<file path="config.mk">
export PLATFORM = ihp-sg13g2
export DESIGN_NAME = prewitt_scan_ctrl
export DESIGN_NICKNAME = d
export VERILOG_FILES = /design/src/rtl/prewitt_pkg.sv /design/src/rtl/prewitt_win_addr_gen.sv /design/src/rtl/prewitt_scan_ctrl.sv
export SDC_FILE = /design/constraint.sdc
export NUM_CORES = 1
export LEC_CHECK = 0
export BUFFER_PORTS_ARGS = -buffer_cell sg13g2_buf_2
export CORE_UTILIZATION = 58
export CTS_CLUSTER_DIAMETER = 50
export DETAILED_ROUTE_END_ITERATION = 12
export PLACE_DENSITY = 0.85
export SETUP_SLACK_MARGIN = 0.2
export SYNTH_ARGS = -nofsm -noshare
export SYNTH_HDL_FRONTEND = slang
export SYNTH_SLANG_ARGS = --single-unit
</file>
<file path="constraint.sdc">
create_clock -name clk -period 6.55 [get_ports clk]
set_input_delay 1.31 -clock clk [delete_from_list [all_inputs] [get_ports clk]]
set_output_delay 1.31 -clock clk [all_outputs]
set_load 0.005 [all_outputs]
</file>
<file path="src/rtl/prewitt_pkg.sv">
// rtl/prewitt_pkg.sv - shared types, widths and window offsets for the Prewitt scan sequencer
package prewitt_pkg;

  localparam int PIX_W    = 8;
  localparam int WIN_W    = 72;
  localparam int DEF_ROWS = 242;
  localparam int DEF_COLS = 247;

  typedef enum logic [3:0] {
    ST_IDLE,
    ST_SCAN,
    ST_BORDER,
    ST_FETCH,
    ST_CAPT,
    ST_HAND,
    ST_WAITR,
    ST_WRITE,
    ST_FIN
  } state_e;

  // Offset of window tap k from the top-left pixel; cols is a constant, so this folds to a mux.
  function automatic int off(input logic [3:0] k, input int cols);
    case (k)
      4'd0:    off = 0;
      4'd1:    off = 1;
      4'd2:    off = 2;
      4'd3:    off = cols;
      4'd4:    off = cols + 1;
      4'd5:    off = cols + 2;
      4'd6:    off = cols + cols;
      4'd7:    off = cols + cols + 1;
      4'd8:    off = cols + cols + 2;
      default: off = 0;
    endcase
  endfunction

endpackage

</file>
<file path="src/rtl/prewitt_win_addr_gen.sv">
// rtl/prewitt_win_addr_gen.sv - walks the nine taps of a 3x3 window from its top-left base address
module prewitt_win_addr_gen
  import prewitt_pkg::*;
#(
  parameter int COLS   = DEF_COLS,
  parameter int ADDR_W = 16
) (
  input  logic              clk,
  input  logic              rst,
  input  logic              clr,
  input  logic              step,
  input  logic [ADDR_W-1:0] base,
  output logic [ADDR_W-1:0] addr,
  output logic [3:0]        k,
  output logic              last_k
);

  logic [3:0] k_q, k_d;

  assign last_k = (k_q == 4'd8);
  assign k      = k_q;
  assign addr   = base + ADDR_W'(off(k_q, COLS));

  always_comb begin
    k_d = k_q;
    if (clr) begin
      k_d = '0;
    end else if (step) begin
      k_d = last_k ? 4'd0 : k_q + 4'd1;
    end
  end

  always_ff @(posedge clk or negedge rst) begin
    if (!rst) begin
      k_q <= '0;
    end else begin
      k_q <= k_d;
    end
  end

endmodule

</file>
<file path="src/rtl/prewitt_scan_ctrl.sv">
// rtl/prewitt_scan_ctrl.sv - raster sequencer: fetches 3x3 windows, hands them to the kernel, writes results
module prewitt_scan_ctrl
  import prewitt_pkg::*;
#(
  parameter int ROWS   = DEF_ROWS,
  parameter int COLS   = DEF_COLS,
  parameter int ADDR_W = 16
) (
  input  logic              clk,
  input  logic              rst,
  input  logic              start,
  output logic              busy,
  output logic              done,
  output logic              rd_en,
  output logic [ADDR_W-1:0] rd_addr,
  input  logic [PIX_W-1:0]  rd_data,
  output logic              win_valid,
  input  logic              win_ready,
  output logic [WIN_W-1:0]  win,
  input  logic              res_valid,
  input  logic [PIX_W-1:0]  res_data,
  output logic              wr_en,
  output logic [ADDR_W-1:0] wr_addr,
  output logic [PIX_W-1:0]  wr_data
);

  localparam int R_W = $clog2(ROWS);
  localparam int C_W = $clog2(COLS);
  localparam logic [R_W-1:0]    R_LAST   = R_W'(ROWS - 1);
  localparam logic [C_W-1:0]    C_LAST   = C_W'(COLS - 1);
  localparam logic [ADDR_W-1:0] BASE_OFF = ADDR_W'(COLS + 1);

  state_e             state_q, state_d;
  logic [R_W-1:0]     r_q, r_d;
  logic [C_W-1:0]     c_q, c_d;
  logic [ADDR_W-1:0]  pix_q, pix_d;
  logic [WIN_W-1:0]   win_q, win_d;
  logic [PIX_W-1:0]   res_q, res_d;
  logic               cap_vld_q, cap_vld_d;
  logic [3:0]         cap_k_q, cap_k_d;

  logic               k_clr, k_step, last_k, adv;
  logic [3:0]         k;
  logic [ADDR_W-1:0]  gen_addr;

  prewitt_win_addr_gen #(
    .COLS   (COLS),
    .ADDR_W (ADDR_W)
  ) u_addr_gen (
    .clk    (clk),
    .rst    (rst),
    .clr    (k_clr),
    .step   (k_step),
    .base   (pix_q - BASE_OFF),
    .addr   (gen_addr),
    .k      (k),
    .last_k (last_k)
  );

  assign rd_addr = rd_en ? gen_addr : '0;
  assign wr_addr = pix_q;
  assign win     = win_q;
  assign busy    = (state_q != ST_IDLE) && (state_q != ST_FIN);

  always_comb begin
    state_d   = state_q;
    r_d       = r_q;
    c_d       = c_q;
    pix_d     = pix_q;
    win_d     = win_q;
    res_d     = res_q;
    cap_vld_d = 1'b0;
    cap_k_d   = cap_k_q;
    k_clr     = 1'b0;
    k_step    = 1'b0;
    adv       = 1'b0;
    done      = 1'b0;
    rd_en     = 1'b0;
    win_valid = 1'b0;
    wr_en     = 1'b0;
    wr_data   = '0;

    // RAM data lags its read strobe by one cycle; the delayed tap index steers it into the bank.
    if (cap_vld_q) begin
      win_d[PIX_W*cap_k_q +: PIX_W] = rd_data;
    end

    case (state_q)
      ST_IDLE: begin
        if (start) begin
          state_d = ST_SCAN;
          r_d     = '0;
          c_d     = '0;
          pix_d   = '0;
        end
      end
      ST_SCAN: begin
        k_clr = 1'b1;
        if (r_q == '0 || r_q == R_LAST || c_q == '0 || c_q == C_LAST) begin
          state_d = ST_BORDER;
        end else begin
          state_d = ST_FETCH;
        end
      end
      ST_BORDER: begin
        wr_en = 1'b1;
        adv   = 1'b1;
      end
      ST_FETCH: begin
        rd_en     = 1'b1;
        k_step    = 1'b1;
        cap_vld_d = 1'b1;
        cap_k_d   = k;
        if (last_k) begin
          state_d = ST_CAPT;
        end
      end
      ST_CAPT: begin
        state_d = ST_HAND;
      end
      ST_HAND: begin
        win_valid = 1'b1;
        if (win_ready) begin
          state_d = ST_WAITR;
        end
      end
      ST_WAITR: begin
        if (res_valid) begin
          res_d   = res_data;
          state_d = ST_WRITE;
        end
      end
      ST_WRITE: begin
        wr_en   = 1'b1;
        wr_data = res_q;
        adv     = 1'b1;
      end
      ST_FIN: begin
        done    = 1'b1;
        state_d = ST_IDLE;
      end
      default: begin
        state_d = ST_IDLE;
      end
    endcase

    if (adv) begin
      if (r_q == R_LAST && c_q == C_LAST) begin
        state_d = ST_FIN;
        r_d     = '0;
        c_d     = '0;
        pix_d   = '0;
      end else begin
        state_d = ST_SCAN;
        pix_d   = pix_q + 1'b1;
        if (c_q == C_LAST) begin
          c_d = '0;
          r_d = r_q + 1'b1;
        end else begin
          c_d = c_q + 1'b1;
        end
      end
    end
  end

  always_ff @(posedge clk or negedge rst) begin
    if (!rst) begin
      state_q   <= ST_IDLE;
      r_q       <= '0;
      c_q       <= '0;
      pix_q     <= '0;
      win_q     <= '0;
      res_q     <= '0;
      cap_vld_q <= 1'b0;
      cap_k_q   <= '0;
    end else begin
      state_q   <= state_d;
      r_q       <= r_d;
      c_q       <= c_d;
      pix_q     <= pix_d;
      win_q     <= win_d;
      res_q     <= res_d;
      cap_vld_q <= cap_vld_d;
      cap_k_q   <= cap_k_d;
    end
  end

endmodule
</file>
* Yosys cells after proc, flatten, opt, wreduce, memory -nomap -nowiden *
Memory sizes are Yosys's and may differ from the RTL's.
Index checks and enable logic that the tools add are counted.

operators by class
  $add $sub $neg = 7
  equality and inequality tests = 17
  shifts and indexed selects = 2
  muxes and demuxes = 33
  reductions and logical operators = 16

operator list
  cell                                                                     count
  8-bit 2-to-1 mux                                                         11
  16-bit 2-to-1 mux                                                        5
  72-bit bitwise mux                                                       1
  8-bit by 34-bit variable shift with 72-bit output, first input constant  1
  8-bit by 34-bit variable part select with 72-bit output                  1
  4-bit 2-to-1 mux                                                         9
  7-bit negation with 34-bit output                                        1
  4-bit one-hot mux with 7 select lines                                    1
  16-bit by 1-bit adder with 16-bit output, second input constant          1
  16-bit adder                                                             1
  8-bit by 1-bit adder with 8-bit output, second input constant            2
  4-bit by 3-bit equality test with 1-bit output, second input constant    4
  8-bit equality test, second input constant                               2
  8-bit logical NOT                                                        2
  16-bit by 8-bit subtractor with 16-bit output, second input constant     1
  3-bit inequality test, second input constant                             3
  4-bit by 2-bit equality test with 1-bit output, second input constant    2
  4-bit equality test, second input constant                               2
  1-bit 2-to-1 mux                                                         6
  2-bit nonzero test                                                       3
  5-bit AND reduction                                                      1
  4-bit by 1-bit adder with 4-bit output, second input constant            1
  4-bit by 1-bit equality test with 1-bit output, second input constant    1
  4-bit logical NOT                                                        1
  8 further kinds                                                          12

storage, ports and cells
  register bits = 125
  memory bits (read-only) = 144
  input port bits = 21
  output and inout port bits = 117
  logic and storage cells = 85
  memories kept = 1

memory list
  name             words  width  rd ports  clocked after memory_dff  write ports  RTL line           text
  (no name shown)  16     9      1         0                         0            prewitt_pkg.sv:23  case (k)

* Longest topological paths before layout *
  word-level depth = 7
  mapped depth = 13
  depth with buffers taken out = 10

* Cells and area by module *
Synthesis repeated with hierarchy kept, for this count alone.

unflattened totals
  cells, all modules = 714
  area, all modules = 12522.8 um^2

modules (own cells, without submodules)
  module                instances  cells each  area an instance (um^2)  sequential area each (um^2)
  prewitt_scan_ctrl     1          565         10744.8                  5927.6
  prewitt_win_addr_gen  1          149         1778.0                   196.0

* Least setup slack after synthesis *
No wires, ideal clock.

  path kind = register -> output
  start point = reg u_addr_gen.k_q[1] (netlist: u_addr_gen.k[1])
  end point = out rd_addr[14]
  data arrival time = 1.874 ns
  required time = 5.240 ns
  setup slack = 3.366 ns
  cell stages (with the launch flop) = 13
  buffers on the path = 2
  cells stage by stage = dfrbpq_1 buf_8 nor2b_2 and3_2 mux2_2 a221oi_1 o21ai_1 buf_4 and3_1 nor4_2 mux2_1 xor2_1 nor2_1

on the way
  longest elaborated chain between the ends = 3

ends and longest elaborated chain
  what                    RTL line                    text
  from (decl)             prewitt_win_addr_gen.sv:18  logic [3:0] k_q, k_d;
  from (signal assigned)  prewitt_win_addr_gen.sv:37  k_q <= k_d;
  memory read 16 x 9 bit  -
  16-bit adder            prewitt_win_addr_gen.sv:22  assign addr = base + ADDR_W'(off(k_q, COLS));
  16-bit 2-to-1 mux       prewitt_scan_ctrl.sv:60     assign rd_addr = rd_en ? gen_addr : '0;
  to (decl)               prewitt_scan_ctrl.sv:15     output logic [ADDR_W-1:0] rd_addr,

Every way passes these cells.

* Final worst setup path *
Same ends and word-level chain as after synthesis.

==> results.md <==
- Cell at the slowest stage of the critical path: nor4_2
- Highest Signal Layer: Metal4
- Wire length of the first global-routing pass: ~42,000 um
- Status: complete, but fails checks
- Area of placed instances: 13,440 sq um
- Vias after detailed routing: between 5,000 and 6,000
- Number of antenna violations at the first check in global routing: 0
- Latest clock arrival within the worst-skew pair: around 0.37 ns
- Net Switching: about 0.65 mW
- Clock transition time at the flip-flop clock pins of the worst setup and hold paths: 0.02 ns
- Switching share of power: 0.2325
- Number of tapcells: 0
- Number of max-fanout violations in the final report: 1
- Quantity of hold-fixing buffers added after cts: 0
- Actual slew at the worst max-slew pin: roughly 0.88 ns
- Metal3 layer wire length in the routed design: between 10,000 and 15,000 um
- Clock Tree Buf Depth: 3
- Antenna cells: 0
- Floorplan die width: approximately 180 um
- Cell type with the largest total area after synthesis: dfrbpq_1
- Initial Utilization: 0.5955
- Wirelength, routed: 27,180 um
- Setup repair after global routing missed its margin: no
- Comb pwr share: 0.180
- Power density cells: 186.8 nW/um^2
- Worst relative slew slack: 0.6481
- Layout Area Growth over Synthesis: 19.12%
- Maximum number of pins on one net before global-route repair: 17
- Setup crit start: u_addr_gen.k[1]
- Placer's final routability congestion estimate: 0.5041
- Synth Instances: approximately 710
- Cell Int Power: 2.145 mW
- Worst path required time: around 5.2 ns
- Top fanout value on the critical path: 8
- Non-filler instance count after layout: roughly 900
- Post-detailed-route wirelength per cell: between 30 and 40 um
- Remaining routing DRC violations: 0
- Maximum level of the CTS H-tree: 5
- VDD IR max: roughly 8.8 mV
- # port buffers: 137
- Overflow after GRT: 0
- Syn_nets: roughly 730
- Total routed wire length on the Metal2 layer: between 10,000 and 15,000 um
- Final Setup Violations: 0
- Layout net count: ~900
- Most frequent cell on the critical path: buf_1
- Synthesized area divided by synthesized cell count: 17.79 sq um
- Startpoint of the lowest-slack hold path: cap_k_q[2]
- Number of synthesized register bits: around 130
- Launching element type of the critical path: flip-flop
- Kind of critical path: flip-flop to output port
- Commonest cells after routing, fill and taps aside: buf_2, dfrbpq_1, mux2_1
- Overall die area: about 33,000 sq um
- Proportion of synthesized chip area in sequential cells: 0.4875
- Worst Clk Skew: approximately 0.0090 ns
- DP HPWL: approximately 19,000 um
- Clock sinks: around 130
- Number of buffers created by CTS: 49
- WL Metal4: about 1200 um
- Lkg Pwr: 511.7 nW
- Number of warnings printed during yosys synthesis: 1
- Remaining antenna violation count after routing: 0
- Kind of capture point of the worst setup path: output port
- Setup slack on the worst flop-to-flop path: roughly 4.4 ns
- Hold WC Path Type: flip-flop to flip-flop
- Final max-slew violation count: 0
- Violations in the final reports: max-fanout violations
- Most common cell after layout, fill and taps aside: buf_2
- Design area: between 10,000 and 15,000 sq um
- Cells traversed along the worst timing path: buf_1 > buf_1 > xnor2_1 > nor3_1 > mux2_2 > a221oi_1 > o21ai_1 > and3_1 > nor4_2 > mux2_1 > xor2_1 > nor2_1 > buf_2
- Worst R2R Start: wr_addr[1]
- Largest cells by area after synthesis: dfrbpq_1, mux2_1, o21ai_1
- Data arrival time of the critical path: about 2.9 ns
- Delay of the slowest cell on the worst path: 0.34 ns
- Row count: 38
- Setup TNS: 0 ns
- Sequential share of power: 0.453
- Period Utilization, post-route: 0.6372
- Initial DRT Pass Iterations: 5
- Initial DRC Count: between 400 and 500
- Number of gates resized after cts: 0
- Post-layout min period: 4.174 ns
- Fraction of final layout cells sized beyond drive strength 1: 0.2221
- Die span in y: roughly 180 um
- Global-route usage over all layers: 0.1090
- Number of global-route vias before repair: between 5,000 and 6,000
- Fraction of synthesized cell area taken by the top area cell type: 0.4875
- Share of power burned in the clock network: 0.366
- Postcts setup bufs: 0
- Std-Cell Core Area: roughly 21,000 sq um
- Average vias per placed instance: about 6.6
- Placed cell count: between 800 and 900
- Count of final hold-check violations: 0
- Top-level port count: between 100 and 150
- Highest clock rate: 239.6 MHz
- Netlist area before placement: around 13,000 sq um
- Number of distinct library cells after synthesis: 39
- Count of maximum capacitance violations: 0
- Root Buffer Master: buf_8
- Clock tree from TritonCTS: built
==> power groups by stage <==
stage	Clock, mW	Sequential [mW]	Combinational [mW]
global placement	0	1.27	0.475
floorplan	0	1.25	0.336
finish	1.02	1.27	0.504
detailed placement	0	1.27	0.492
global route	1.07	1.28	0.553
CTS	1.03	1.27	0.505
==> registers in the layout, indices dropped and copies added, names as in the netlist <==
name / cells
r_q: 8
u_addr_gen.k: 4
cap_k_q: 4
res_q: 8
state_q: 4
cap_vld_q: 1
win: 72
c_q: 8
wr_addr: 16
==> layout make-up <==
| cell class | count | area [sq um] |
|---|---|---|
| fillers | 867 | 6133 |
| flip-flops and latches | 125 | 6124 |
| multi-input cells | 498 | 5514 |
| repair buffers | 196 | 1671 |
| clock buffers | 49 | 1504 |
| inverters | 25 | 136.1 |
| clock inverters | 3 | 16.33 |
==> worst paths after layout <==
| check | end | cells after the start |
|---|---|---|
| max in group asynchronous | win[11] | 6 |
| min in group asynchronous | c_q[6] | 1 |
| max reg2reg | wr_addr[15] | 11 |
| min | cap_k_q[2] | 2 |
| max | rd_addr[14] | 13 |
| min reg2reg | cap_k_q[2] | 2 |
==> stage by stage <==
step	hold WS, ns	setup slack [ns]	total power [mW]	utilization
after floorplan	0.2818	3.366	1.583	-
after global placement	0.2945	2.968	1.741	0.6373
after detailed placement	0.3087	2.779	1.763	0.6373
after CTS	0.3157	2.398	2.798	0.7093
after global routing	0.3200	2.125	2.899	0.7093
final	0.3118	2.376	2.795	0.7093
==> worst max-delay path, delay by kind of cell, from the launching register on <==
family          cells  cell delay, ns
buf+inv             3            0.47
flops               1            0.22
xor+xnor            2            0.30
mux                 2            0.40
simple gates        4            0.63
compound gates      2            0.47
==> routing by layer <==
metal / up-vias / track usage
Metal4: 0 / 0.003377
Metal1: 2927 / -
Metal2: 2827 / 0.2968
Metal5: - / 0
Metal3: 190 / 0.1527
==> cells in the mapped netlist, drive strengths merged <==
library cell	number
dfrbpq	125
mux2	85
nor2	72
o21ai	61
buf	58
nand2	49
nor3	26
inv	25
nand3	25
a21oi	22
and2	19
nor2b	19
a22oi	18
xor2	15
xnor2	14
nand4	13
a21o	9
a221oi	8
and3	8
nand2b	7
or2	7
nor4	6
or3	5
or4	4
and4	3
nand3b	3
==> cell families (layout without fill, tap and decap cells) <==
| group | count (synthesis) | count (layout) | synth area share |
|---|---|---|---|
| buf+inv | 83 | 273 | 0.07366 |
| mux | 85 | 85 | 0.1231 |
| xor+xnor | 29 | 29 | 0.03351 |
| simple gates | 266 | 266 | 0.1881 |
| compound gates | 118 | 118 | 0.09426 |
| flops | 125 | 125 | 0.4875 |
(Power assumes the default switching activity.)
